**src/rtl/btn_route_pkg.sv**
```systemverilog
// Shared constants for the button routing controller: select width,
// button indices, default timing parameters and the select step helper.
package btn_route_pkg;

  localparam int SEL_W    = 2;
  localparam int NUM_BTNS = 5;

  // Positions of each push-button in the per-button vectors
  localparam int BTN_U = 0;
  localparam int BTN_L = 1;
  localparam int BTN_R = 2;
  localparam int BTN_D = 3;
  localparam int BTN_C = 4;

  // 10 ms debounce and 1 s scan step at 100 MHz
  localparam int DEFAULT_DEBOUNCE_CYCLES = 1_000_000;
  localparam int DEFAULT_SCAN_CYCLES     = 100_000_000;

  typedef logic [SEL_W-1:0] sel_t;

  // One wrap-around step: up alone +1, down alone -1, both or neither hold
  function automatic sel_t sel_step(input sel_t sel, input logic up, input logic dn);
    sel_t res;
    res = sel;
    if (up && !dn) begin
      res = sel + SEL_W'(1);
    end else if (dn && !up) begin
      res = sel - SEL_W'(1);
    end
    return res;
  endfunction

endpackage

```
**src/rtl/btn_debounce.sv**
```systemverilog
// Single-button conditioning: 2-flop synchroniser, debounce counter,
// accepted (stable) level and a one-cycle pulse on its rising edge.
module btn_debounce
  import btn_route_pkg::*;
#(
  parameter int DEBOUNCE_CYCLES = DEFAULT_DEBOUNCE_CYCLES
) (
  input  logic clk,
  input  logic rst_n,
  input  logic btn,
  output logic press
);

  localparam int             CNT_W   = $clog2(DEBOUNCE_CYCLES);
  localparam logic [CNT_W-1:0] CNT_MAX = CNT_W'(DEBOUNCE_CYCLES - 1);

  logic [1:0]       sync_reg;
  logic [CNT_W-1:0] cnt_reg;
  logic [CNT_W-1:0] cnt_next;
  logic             stable_reg;
  logic             stable_next;
  logic             stable_dly_reg;

  // Bring the raw button into the clock domain
  always_ff @(posedge clk or negedge rst_n) begin
    if (!rst_n) begin
      sync_reg <= '0;
    end else begin
      sync_reg <= {sync_reg[0], btn};
    end
  end

  // Count how long the synchronised level has disagreed with the accepted one
  always_comb begin
    cnt_next    = '0;
    stable_next = stable_reg;
    if (sync_reg[1] != stable_reg) begin
      if (cnt_reg == CNT_MAX) begin
        stable_next = sync_reg[1];
      end else begin
        cnt_next = cnt_reg + 1'b1;
      end
    end
  end

  // Debounce state and the delayed copy used for edge detection
  always_ff @(posedge clk or negedge rst_n) begin
    if (!rst_n) begin
      cnt_reg        <= '0;
      stable_reg     <= 1'b0;
      stable_dly_reg <= 1'b0;
    end else begin
      cnt_reg        <= cnt_next;
      stable_reg     <= stable_next;
      stable_dly_reg <= stable_reg;
    end
  end

  // Only presses matter; releases are ignored
  assign press = stable_reg & ~stable_dly_reg;

endmodule

```
**src/rtl/btn_route_ctrl.sv**
```systemverilog
// Routing controller for the 4-to-1 source mux and 1-to-4 destination demux.
// Five debounced buttons step Sel / Sel_DeMux (wrap-around) and toggle Enable.
// Optional feature: define BTN_ROUTE_AUTOSCAN_EN to step both selects
// automatically every SCAN_CYCLES while Enable is high.
module btn_route_ctrl
  import btn_route_pkg::*;
#(
  parameter int DEBOUNCE_CYCLES = DEFAULT_DEBOUNCE_CYCLES,
  parameter int SCAN_CYCLES     = DEFAULT_SCAN_CYCLES
) (
  input  logic             clk,
  input  logic             rst_n,
  input  logic             btnU,
  input  logic             btnL,
  input  logic             btnR,
  input  logic             btnD,
  input  logic             btnC,
  output logic [SEL_W-1:0] Sel,
  output logic [SEL_W-1:0] Sel_DeMux,
  output logic             Enable
);

  if (DEBOUNCE_CYCLES < 2 || SCAN_CYCLES < 2) begin : g_param_check
    $error("btn_route_ctrl: DEBOUNCE_CYCLES and SCAN_CYCLES must be at least 2");
  end

  logic [NUM_BTNS-1:0] btn_raw;
  logic [NUM_BTNS-1:0] press;
  sel_t                sel_reg, sel_next;
  sel_t                dmx_reg, dmx_next;
  logic                enable_reg, enable_next;

  // Gather the buttons into an index-addressed vector
  always_comb begin
    btn_raw        = '0;
    btn_raw[BTN_U] = btnU;
    btn_raw[BTN_L] = btnL;
    btn_raw[BTN_R] = btnR;
    btn_raw[BTN_D] = btnD;
    btn_raw[BTN_C] = btnC;
  end

  for (genvar gi = 0; gi < NUM_BTNS; gi++) begin : g_btn
    btn_debounce #(
      .DEBOUNCE_CYCLES(DEBOUNCE_CYCLES)
    ) u_debounce (
      .clk  (clk),
      .rst_n(rst_n),
      .btn  (btn_raw[gi]),
      .press(press[gi])
    );
  end

`ifdef BTN_ROUTE_AUTOSCAN_EN
  localparam int             SCAN_W   = $clog2(SCAN_CYCLES);
  localparam logic [SCAN_W-1:0] SCAN_MAX = SCAN_W'(SCAN_CYCLES - 1);

  logic [SCAN_W-1:0] scan_reg, scan_next;
  logic              manual_step;

  assign manual_step = press[BTN_U] | press[BTN_L] | press[BTN_R] | press[BTN_D];
`endif

  // Next routing state: manual presses first, then (optionally) the autoscan step
  always_comb begin
    sel_next    = sel_step(sel_reg, press[BTN_U], press[BTN_L]);
    dmx_next    = sel_step(dmx_reg, press[BTN_R], press[BTN_D]);
    enable_next = enable_reg ^ press[BTN_C];
`ifdef BTN_ROUTE_AUTOSCAN_EN
    scan_next = '0;
    // A manual step wins over a coincident scan step and restarts the period
    if (enable_reg && !manual_step) begin
      if (scan_reg == SCAN_MAX) begin
        sel_next = sel_reg + SEL_W'(1);
        dmx_next = dmx_reg + SEL_W'(1);
      end else begin
        scan_next = scan_reg + 1'b1;
      end
    end
`endif
  end

  // Output registers: no combinational path from the buttons to the pins
  always_ff @(posedge clk or negedge rst_n) begin
    if (!rst_n) begin
      sel_reg    <= '0;
      dmx_reg    <= '0;
      enable_reg <= 1'b0;
    end else begin
      sel_reg    <= sel_next;
      dmx_reg    <= dmx_next;
      enable_reg <= enable_next;
    end
  end

`ifdef BTN_ROUTE_AUTOSCAN_EN
  // Scan period counter
  always_ff @(posedge clk or negedge rst_n) begin
    if (!rst_n) begin
      scan_reg <= '0;
    end else begin
      scan_reg <= scan_next;
    end
  end
`endif

  assign Sel       = sel_reg;
  assign Sel_DeMux = dmx_reg;
  assign Enable    = enable_reg;

endmodule

```
**config.mk**
```make
export PLATFORM = asap7
export DESIGN_NAME = btn_route_ctrl
export DESIGN_NICKNAME = d
export VERILOG_FILES = /design/src/rtl/btn_route_pkg.sv /design/src/rtl/btn_debounce.sv /design/src/rtl/btn_route_ctrl.sv
export SDC_FILE = /design/constraint.sdc
export NUM_CORES = 1
export LEC_CHECK = 0
export BUFFER_PORTS_ARGS = -buffer_cell BUFx4_ASAP7_75t_R
export CORE_ASPECT_RATIO = 1.25
export CORE_UTILIZATION = 55
export CORNER = BC
export DETAILED_ROUTE_END_ITERATION = 10
export GPL_TIMING_DRIVEN = 0
export PLACE_DENSITY = 0.81
export SLEW_MARGIN = 5
export SYNTH_ARGS = -nofsm -noshare
export SYNTH_HDL_FRONTEND = slang
export SYNTH_SLANG_ARGS = --single-unit
```
**constraint.sdc**
```tcl
# times in ps, capacitances in fF
create_clock -name clk -period 230 [get_ports clk]
set_input_delay 46 -clock clk [delete_from_list [all_inputs] [get_ports clk]]
set_output_delay 46 -clock clk [all_outputs]
set_load 2 [all_outputs]
```
; Word-level counts from Yosys, hierarchy flattened
; Cells that the tools add are included.
[word_totals]
reg_bits = 125
inputBits = 7
output_inout_bits = 5
word_cells = 82
[op_classes]
add_sub_neg = 9
eq_ne = 10
mux = 14
n_bitwise = 11
reduce_logical = 15
[ops]
columns = op, n
row1 = $mux W20, 10
row2 = $add A20 B1 Y20 const B, 5
row3 = $eq A20 B20 Y1 const B, 5
row4 = $reduce_and A2 Y1, 5
row5 = $mux W2, 4
row6 = $and A1 B1 Y1, 5
row7 = $ne A1 B1 Y1, 5
row8 = $not A1 Y1, 5
row9 = $add A2 B1 Y2 const B, 2
row10 = $logic_and A1 B1 Y1, 4
row11 = $logic_not A1 Y1, 4
row12 = $reduce_bool A2 Y1, 2
row13 = $sub A2 B1 Y2 const B, 2
row14 = $xor A1 B1 Y1, 1

; Depth between registers and ports, before layout
; Gate-level depths: netlist of the first run.
[depth]
ltp_word = 6
mapped_depth = 7
depth_no_buf = 4

; Modules after synthesis
; Synthesis of the first run repeated with hierarchy kept, for this count alone.
[unflattened]
hier_cells = 590
hier_area_um2 = 96.053
[modules_own_cells]
columns = mod, n_inst, cells_each, area_each_um2, seq_area_each_um2
row1 = btn_debounce (g_btn[1].u_debounce ...), 4, 113, 18.487, 9.098
row2 = btn_debounce (g_btn[0].u_debounce), 1, 106, 17.336, 9.098
row3 = btn_route_ctrl, 1, 32, 4.768, 1.895

; Worst setup path before layout of the first run
; OpenSTA, ideal clock, no wires.
[synth_path]
kind = register to register
from = register g_btn[2].u_debounce.cnt_reg[0]
to = register g_btn[2].u_debounce.cnt_reg[9]
setup_ps = 14.9
arrival_time_ps = 187.4
required_ps = 215.1
slack_ps = 27.7
path_stages_with_launch = 6
path_buffers = 1
period_less_slack_ps = 202.3
cell_sequence = DFFASRHQNx1 -> OR5x1 -> BUFx3 -> OR5x1 -> XOR2x2 -> AND3x1
[synth_between]
elab_chain_cells = 3
word_cells_on_any_way = 4
cone_classes = add/sub (1) / eq/ne (1) / mux (2)
[synth_lines]
columns = element, line
row1 = start: declaration, btn_debounce.sv:18  ; logic [CNT_W-1:0] cnt_reg;
row2 = start signal: assignment, btn_debounce.sv:53  ; cnt_reg <= cnt_next;
row3 = $add A20 B1 Y20 / $eq A20 B20 Y1 (equally long branches), "btn_debounce.sv:41, btn_debounce.sv:38"
row4 = $mux W20 (*), btn_debounce.sv:38  ; if (cnt_reg == CNT_MAX) begin
row5 = $mux W20 (*), btn_debounce.sv:37  ; if (sync_reg[1] != stable_reg) begin
row6 = net g_btn[2].u_debounce.cnt_next[9], btn_debounce.sv:19  ; logic [CNT_W-1:0] cnt_next;
; The timed path passes the listed nets; every way through them passes the cells marked *.
; A chain may end at the register's enable or synchronous reset.

; Final worst setup path of the first run
; Same ends and word-level chain as after synthesis.

==> impl_metrics.ini, run 1 <==
[synth]
synth.area.top_cells = DFFASRHQNx1 (52%), AND3x1 (4.9%), OAI21x1 (4.6%)
synthDominantCellAreaShare_pct = 51.7
synthFlopType = DFFASRHQNx1
ys_async_sr_fraction_pct = 100
yosysWarnings = 1
yosysUniqueCellTypes = 32
yosys.area.top_type = DFFASRHQNx1
syn_area_um2 = 91.7
synth-seq-cells = 125
synthCells = 577
avgSynthCellArea_um2 = 0.159
synth-seq-area-share_pct = 51.7

[timing]
slew_headroom_pct = -4.84
rsz0062_at_grt = false
timing.fmax_ghz = 4.72
setup_tns_ps = 0
post-route-period-util_pct = 92.0
timing.final.hold_violations = 0
hold_slack_ps = 4.81
setup_viol = 0
fin_worst_skew_ps = 3.35
fin_crit_ps = 212
worst_pin_slew_ps = 335
slew_violations = 21

[global_routing]
grt_pass1_wl_um = 2490
gr-total-overflow = 0
grt_max_degree = 126
grt_pass1_vias = 5579
grtUsageTotal_pct = 8.51

[place]
place.gp.congestion = 0.523
dp_hpwl_um = 1000
portBuffers = 11
place_area_um2 = 101

[critical_path]
critPathLaunch = g_btn[2].u_debounce.cnt_reg[0]
start_kind = register
critPathMaxFanout = 8
crit_path_end_kind = register
timing.rr.start = g_btn[2].u_debounce.cnt_reg[0]
arrival_ps = 259
critPathKind = register to register
crit_required_ps = 278

[routing]
drc = 0
dr.pass1.iters = 4
viasPerCell = 6.85
drt_iter0_drc = 154
routed_wl_um = 1470
detail-route-antenna-nets = 0
wl_per_cell_um = 1.71
dr_total_vias = 5885

[pwr]
p_per_area_mw_per_mm2 = 14500
leakage_uw = 0.0488
switching_share_pct = 24.8
power.total_uw = 1560
ir_drop_mv = 5.24
p_comb_share_pct = 5.4
clockPowerShare_pct = 62.6
p_int_uw = 1170
p_sw_uw = 387
p_seq_share_pct = 32.1

[die]
rows = 53
io_pins = 12
start_util_pct = 55.7
dieHeight_um = 16.4
dieWidth_um = 13.5
core-area_um2 = 165
fp.dieArea_um2 = 223

[clock_tree]
clock_latency_ps = 61
cts-root-buf = BUFx4
cts_sinks = 125
cts_setup_buffers = 0
cts_resized = 0
cts_max_level = 4
cts_tree = done
numCtsBuffers = 17
clk_pin_slew_ps = 10
clockBufferDepth = 2

[final_layout]
mostFrequentLayoutCells = DFFASRHQNx1 (125), TIEHIx1 (125), INVx1 (55)
largest_register_ffs = 100
areaGrowthSynthToFinish_pct = 17.5
n_antenna_cell = 0
drive_gt1_share_pct = 24.6
nNetsFinal = 748
final_area_um2 = 108

[run_status]
outcome = finished, violations left
violations = slew limit

[run]
cap_violations = 0

[min_path]
hold_path_class = input port to asynchronous set/reset pin
==> area by class of cell <==
type / instances / area, um^2
Clock inverter: 2 / 0.160
Buffer: 22 / 1.81
Tie cell: 125 / 5.47
Sequential cell: 125 / 47.4
Fill cell: 791 / 56.9
Multi-Input combinational cell: 374 / 40.1
Clock buffer: 29 / 5.50
Inverter: 55 / 2.41
Tap cell: 106 / 3.09
Timing Repair Buffer: 21 / 1.85
==> routing by layer <==
layer | wire length (um) | track usage (%) | vias up | part of all wire [%]
M1 | - | - | 2230 | -
M2 | 520 | 17.9 | 3359 | 35
M3 | 820 | 18.6 | 258 | 56
M4 | 98 | 2.57 | 38 | 6.7
M5 | 26 | 2.39 | 0 | 1.8
M6 | 0 | 0 | 0 | 0
M7 | 0 | 0 | - | 0
==> cell families (layout without fill, tap and decap cells) <==
logic type	after synthesis	count (layout)	synth area share (%)
AO/OA/AOI/OAI	89	89	12.9
buffers and inverters	77	129	4.59
AND/OR/NAND/NOR	262	262	26.8
flip-flops	125	125	51.7
other	1	125	0.0477
XOR/XNOR	23	23	4.02
==> worst max-delay path, stage by stage, from the launching register on <==
cell,delay (ps)
DFFASRHQNx1,53
OR5x1,37
BUFx3,19
OR5x1,42
XOR2x2,28
AND3x1,17
==> stage by stage <==
stage	cells	setup slack (ps)	utilization, %
finish	859	18.3	65.5
global route	859	13.5	65.5
CTS	859	19.8	65.5
detailed placement	818	20.7	61.6
global placement	818	22.3	61.6
floorplan	701	27.7	-
==> final timing paths <==
kind,endpoint,slack (ps),cells past startpoint
hold reg to reg,g_btn[1].u_debounce.sync_reg[1],30,1
setup / recovery,g_btn[2].u_debounce.cnt_reg[9],18,5
min in group clk,g_btn[4].u_debounce.sync_reg[0],13,3
hold / removal,g_btn[3].u_debounce.cnt_reg[17],5,1
max in group asynchronous,g_btn[0].u_debounce.cnt_reg[7],124,1
setup reg to reg,g_btn[2].u_debounce.cnt_reg[9],18,5
==> power by group through the flow <==
stage	combinational, uW	sequential (uW)	clock (uW)
5_1_grt	88.6	500	1010
6_report	83.7	500	976
2_1_floorplan	55.8	508	0
4_1_cts	82.7	499	983
3_5_place_dp	78.8	510	0
3_3_place_gp	78.0	509	0
==> repair_timing <==
action                                  in CTS  in global routing
endpoints found under the setup margin       0                  0
hold endpoints to repair                     5                  0
hold buffers                                10                  0
==> cell usage after synthesis, types with 8 or more instances <==
cell	n
OA211x2	20
BUFx2	14
AND4x1	13
AND3x1	51
OR3x1	41
OR5x1	14
OR4x1	29
INVx1	55
NOR2x1	12
AND2x2	18
OAI21x1	36
XOR2x2	13
DFFASRHQNx1	125
XNOR2x2	10
NAND2x1	43
OR2x2	29
AO31x2	8
No activity file was read; power rests on OpenSTA's default activity.
==> run 2: changes to the inputs <==
--- a/config.mk
+++ b/config.mk
@@ -6,6 +6,7 @@
 export NUM_CORES = 1
 export LEC_CHECK = 0
 export BUFFER_PORTS_ARGS = -buffer_cell BUFx4_ASAP7_75t_R
+export CAP_MARGIN = 20
 export CORE_ASPECT_RATIO = 1.25
 export CORE_UTILIZATION = 55
 export CORNER = BC
==> constraint.sdc (replaced) <==
# times in ps, capacitances in fF
create_clock -name clk -period 230 [get_ports clk]
set_input_delay 23 -clock clk [delete_from_list [all_inputs] [get_ports clk]]
set_output_delay 23 -clock clk [all_outputs]
set_load 2 [all_outputs]
==> run 2 against run 1 <==
Effect of this change: the flow finishes with violations (hold timing, slew limit); highest routed layer unchanged; clock power hardly changed; wire length increased by 0.48%; cell count grew 0.70%; sequential cell count stayed put; register-to-register slack about the same; critical path type unchanged; non-clock buffer count rose by 6; utilization rose by 0.27 points.
==> impl_metrics.ini, run 2 (same netlist as run 1, synthesis figures left out) <==
[critical_path]
crit_required_ps = 278
start_kind = register
timing.rr.start = g_btn[2].u_debounce.cnt_reg[0]
arrival_ps = 259
critPathLaunch = g_btn[2].u_debounce.cnt_reg[0]
critPathMaxFanout = 8
critPathKind = register to register
crit_path_end_kind = register

[final_layout]
fillCellCount = 787
final_core_util_pct = 65.7
multi_input_area_um2 = 40.1
nNetsFinal = 754
final-seq-area_um2 = 47.4
mostFrequentLayoutCells = DFFASRHQNx1 (125), TIEHIx1 (125), INVx1 (55)
areaGrowthSynthToFinish_pct = 17.9
drive_gt1_share_pct = 25.2
finalNonFillerCells = 865
largest_register_ffs = 100
n_antenna_cell = 0

[place]
dp_hpwl_um = 1000
place.gp.congestion = 0.523
dp.cells = 818
portBuffers = 11

[routing]
drt_iter0_drc = 164
viasPerCell = 6.83
wl_per_cell_um = 1.70
routed_wl_um = 1470
drc = 0
dr_total_vias = 5908
dr.pass1.iters = 4
detail-route-antenna-nets = 0

[pwr]
ir_drop_mv = 5.25
leakage_uw = 0.0491
power.total_uw = 1560
p_per_area_mw_per_mm2 = 14400

[clock_tree]
cts_resized = 0
cts_tree = done
clock_latency_ps = 61
cts-root-buf = BUFx4
clockBufferDepth = 2
cts_sinks = 125
clk_pin_slew_ps = 10
numCtsBuffers = 17
cts_max_level = 4

[timing]
fin_worst_skew_ps = 3.37
worst_pin_slew_ps = 359
timing.final.hold_violations = 8
setup_tns_ps = 0
setup_viol = 0
post-route-period-util_pct = 91.7
rsz0062_at_grt = false
slew_headroom_pct = -12.3
slew_violations = 57
hold_slack_ps = -20.6
timing.fmax_ghz = 4.74
fin_crit_ps = 211

[die]
dieHeight_um = 16.4
fp.dieArea_um2 = 223
start_util_pct = 55.7
core-area_um2 = 165
io_pins = 12
rows = 53
dieWidth_um = 13.5

[global_routing]
gr-total-overflow = 0
grt_max_degree = 126
grtUsageTotal_pct = 8.56
grt_pass1_wl_um = 2500
grt_pass1_vias = 5600

[run]
cap_violations = 0

[run_status]
outcome = finished, violations left
violations = hold timing, slew limit

[min_path]
hold_path_class = input port to asynchronous set/reset pin
run 2: layer usage:
layer	GRT usage (%)	share of wire, %	routed length (um)	vias to the layer above
M7	0	0	0	-
M6	0	0	0	0
M5	2.24	1.5	22	0
M4	2.53	6.3	92	32
M3	18.9	56	828	239
M2	18.0	36	529	3395
M1	-	-	-	2242
run 2: layout make-up:
class	instances	area share, %
well taps	106	2.86
plain buffers	22	1.67
flip-flops and latches	125	43.8
clock buffers	29	5.08
inverters	55	2.22
clock inverters	2	0.148
tie cells	125	5.05
multi-input cells	374	37.0
repair buffers	27	2.12
run 2: critical path, cell delays in order (launching register included):
cell and delay (ps):
DFFASRHQNx1 53, OR5x1 36, BUFx3 20, OR5x1 42, XOR2x2 28, AND3x1 17
run 2: power breakdown:
group / leakage [uW] / internal [uW] / switching [uW]
sequential: 0.0127 / 486 / 13.5
clock: 0.00523 / 657 / 318
combinational: 0.0311 / 30.2 / 55.8
run 2: final timing paths:
check / endpoint / slack, ps / cells after the start
worst max-delay path: g_btn[2].u_debounce.cnt_reg[9] / 19 / 5
worst min-delay path: g_btn[3].u_debounce.cnt_reg[17] / -21 / 1
worst max register to register: g_btn[2].u_debounce.cnt_reg[9] / 19 / 5
worst min register to register: g_btn[1].u_debounce.sync_reg[1] / 30 / 1
max in group asynchronous: g_btn[0].u_debounce.cnt_reg[7] / 140 / 1
min in group clk: g_btn[1].u_debounce.sync_reg[0] / 3 / 4
run 2: metrics by stage:
stage	area (um^2)	setup slack [ps]
floorplan	97.1	27.7
global placement	101	22.3
detailed placement	101	20.7
CTS	108	19.8
global route	108	13.5
finish	108	19.1
run 2: timing repair:
action	in CTS	in global routing
hold endpoints to repair	5	1
endpoints found under the setup margin	0	0
setup buffers	0	0
hold buffers	15	1
==> run 3: changes to the inputs <==
--- a/config.mk
+++ b/config.mk
@@ -5,14 +5,15 @@
 export SDC_FILE = /design/constraint.sdc
 export NUM_CORES = 1
 export LEC_CHECK = 0
+export ABC_AREA = 1
 export BUFFER_PORTS_ARGS = -buffer_cell BUFx4_ASAP7_75t_R
-export CAP_MARGIN = 20
+export CAP_MARGIN = 5
 export CORE_ASPECT_RATIO = 1.25
 export CORE_UTILIZATION = 55
 export CORNER = BC
 export DETAILED_ROUTE_END_ITERATION = 10
 export GPL_TIMING_DRIVEN = 0
-export PLACE_DENSITY = 0.81
+export PLACE_DENSITY = 0.8
 export SLEW_MARGIN = 5
 export SYNTH_ARGS = -nofsm -noshare
 export SYNTH_HDL_FRONTEND = slang
==> run 3 against run 2 <==
Effect of this change: the flow finishes with violations (hold timing); clock power decreased by 2.8%; via count increased by 11%; clock skew increased by 1.9 ps; sequential cell count unchanged; wire length increased by 7.6%; register-to-register slack improved by 19 ps; critical path type unchanged; highest routed layer unchanged.
==> impl_metrics.ini, run 3 <==
[global_routing]
grtUsageTotal_pct = 8.04
grt_max_degree = 126
grt_pass1_vias = 6392
grt_pass1_wl_um = 2780
gr-total-overflow = 0

[min_path]
hold_path_class = input port to asynchronous set/reset pin

[run]
cap_violations = 0

[final_layout]
final-seq-area_um2 = 47.4
areaGrowthSynthToFinish_pct = 15.4
fillCellCount = 1008
largest_register_ffs = 100
mostFrequentLayoutCells = NOR2x1 (130), DFFASRHQNx1 (125), TIEHIx1 (125)
final_common_cell = NOR2x1
n_antenna_cell = 0
nNetsFinal = 959
drive_gt1_share_pct = 15.0
multi_input_area_um2 = 55.6

[synth]
synth.area.top_cells = DFFASRHQNx1 (44%), NOR2x1 (10%), NAND2x1 (9.9%)
yosys.area.top_type = DFFASRHQNx1
ys_async_sr_fraction_pct = 100
yosysUniqueCellTypes = 22
synthDominantCellAreaShare_pct = 43.5
synth_common_cells = NOR2x1 (130), DFFASRHQNx1 (125), NAND2x1 (123)
synth-seq-cells = 125
synthFlopType = DFFASRHQNx1
synth-seq-area-share_pct = 43.5
synthCells = 778
syn_area_um2 = 109
synth_most_common_cell = NOR2x1
yosysWarnings = 1
avgSynthCellArea_um2 = 0.140

[routing]
dr_total_vias = 6542
wl_per_cell_um = 1.47
dr.pass1.iters = 4
drc = 0
viasPerCell = 6.07
routed_wl_um = 1580
detail-route-antenna-nets = 0
drt_iter0_drc = 130

[die]
io_pins = 12
rows = 57
dieHeight_um = 17.7
start_util_pct = 56.5
core-area_um2 = 193
dieWidth_um = 14.6
fp.dieArea_um2 = 259

[timing]
setup_tns_ps = 0
hold_slack_ps = -1.33
timing.fmax_ghz = 5.22
slew_violations = 0
fin_worst_skew_ps = 5.29
worst_pin_slew_ps = 248
post-route-period-util_pct = 83.3
rsz0062_at_grt = false
slew_headroom_pct = 22.5
setup_viol = 0
timing.final.hold_violations = 2
fin_crit_ps = 192

[pwr]
leakage_uw = 0.0557
p_seq_share_pct = 32.2
p_per_area_mw_per_mm2 = 12200
switching_share_pct = 26.3
p_sw_uw = 404
p_comb_share_pct = 6.1
ir_drop_mv = 5.34
power.total_uw = 1540
clockPowerShare_pct = 61.7
p_int_uw = 1130

[critical_path]
critPathTopFamily = simple AND/OR/NAND/NOR gates
critPathMaxStageDelay_ps = 54
path_buf_inv = 0
critPathLaunch = g_btn[2].u_debounce.cnt_reg[3]
arrival_ps = 238
critPathMaxFanout = 8
worstPathCellList = NOR2x2, NAND2x2, NOR2x2, NAND2x2, OAI21x1, AOI21x1
start_kind = register
critPathKind = register to register
crit_path_end_kind = register
crit_path_top_delay_cell = DFFASRHQNx1
crit_required_ps = 277
timing.rr.start = g_btn[2].u_debounce.cnt_reg[3]

[run_status]
outcome = finished, violations left
violations = hold timing

[clock_tree]
cts_sinks = 125
clk_pin_slew_ps = 11
cts_tree = done
cts_max_level = 4
clock_latency_ps = 63
numCtsBuffers = 17
cts-root-buf = BUFx4
clockBufferDepth = 2
cts_resized = 0

[place]
portBuffers = 11
dp_hpwl_um = 1140
place.gp.congestion = 0.550
==> run 3: worst register-to-register path, stage by stage, from the launching register on <==
cell and delay, ps:
DFFASRHQNx1 54, NOR2x2 19, NAND2x2 24, NOR2x2 16, NAND2x2 16, OAI21x1 29
AOI21x1 18
==> run 3: logic make-up (layout without fill, tap and decap cells) <==
group	count (synthesis)	count (layout)	share of synthesized area, %
and+or+nand+nor	392	392	36.8
buffers and inverters	128	190	5.37
DFF	125	125	43.5
AOI/OAI and AO/OA	112	112	11.3
xor gates and xnor gates	20	20	2.95
other	1	125	0.0402
==> run 3: area by class of cell <==
class | count | share of cell area, %
tie cells | 125 | 4.35
plain buffers | 8 | 0.476
well taps | 114 | 2.65
inverters | 120 | 4.18
flip-flops and latches | 125 | 37.7
clock inverters | 3 | 0.174
repair buffers | 31 | 2.05
multi-input cells | 524 | 44.3
clock buffers | 28 | 4.12
==> run 3: final timing paths <==
check / endpoint / slack, ps / depth (start not counted)
max in group asynchronous: g_btn[4].u_debounce.cnt_reg[13] / 165 / 1
worst max-delay path: g_btn[2].u_debounce.cnt_reg[16] / 38 / 6
min in group clk: g_btn[1].u_debounce.sync_reg[0] / 12 / 5
worst max register to register: g_btn[2].u_debounce.cnt_reg[16] / 38 / 6
worst min register to register: g_btn[2].u_debounce.sync_reg[1] / 29 / 1
worst min-delay path: g_btn[3].u_debounce.cnt_reg[13] / -1 / 1
==> run 3: stage by stage <==
| step | utilization, % | instances | hold WS, ps | worst slack [ps] | area (um^2) |
|---|---|---|---|---|---|
| floorplan | - | 902 | 6.10 | 55.4 | 114 |
| global placement | 61.6 | 1027 | 29.2 | 41.5 | 119 |
| detailed placement | 61.6 | 1027 | 29.3 | 41.5 | 119 |
| CTS | 65.1 | 1076 | 0.149 | 38.5 | 125 |
| global route | 65.1 | 1078 | 4.90 | 30.9 | 126 |
| finish | 65.1 | 1078 | -1.33 | 38.3 | 126 |
==> run 3: repair_timing <==
| item | CTS | global route |
|---|---|---|
| hold buffers | 18 | 2 |
| setup buffers | 0 | 0 |
| hold endpoints to repair | 5 | 2 |
==> run 3: metal layers <==
metal / routed length (um) / vias up / global-route usage (%)
M1: - / 2656 / -
M2: 596 / 3676 / 16.8
M3: 888 / 180 / 17.9
M4: 72 / 30 / 1.93
M5: 27 / 0 / 2.38
M6: 0 / 0 / 0
M7: 0 / - / 0
==> run 3: power by group through the flow <==
stage / Clock [uW] / Combinational (uW) / Sequential [uW]
floorplan: 0 / 62.1 / 505
global placement: 0 / 85.3 / 506
detailed placement: 0 / 86.1 / 506
CTS: 957 / 92.7 / 496
global route: 986 / 100 / 496
finish: 949 / 93.9 / 495
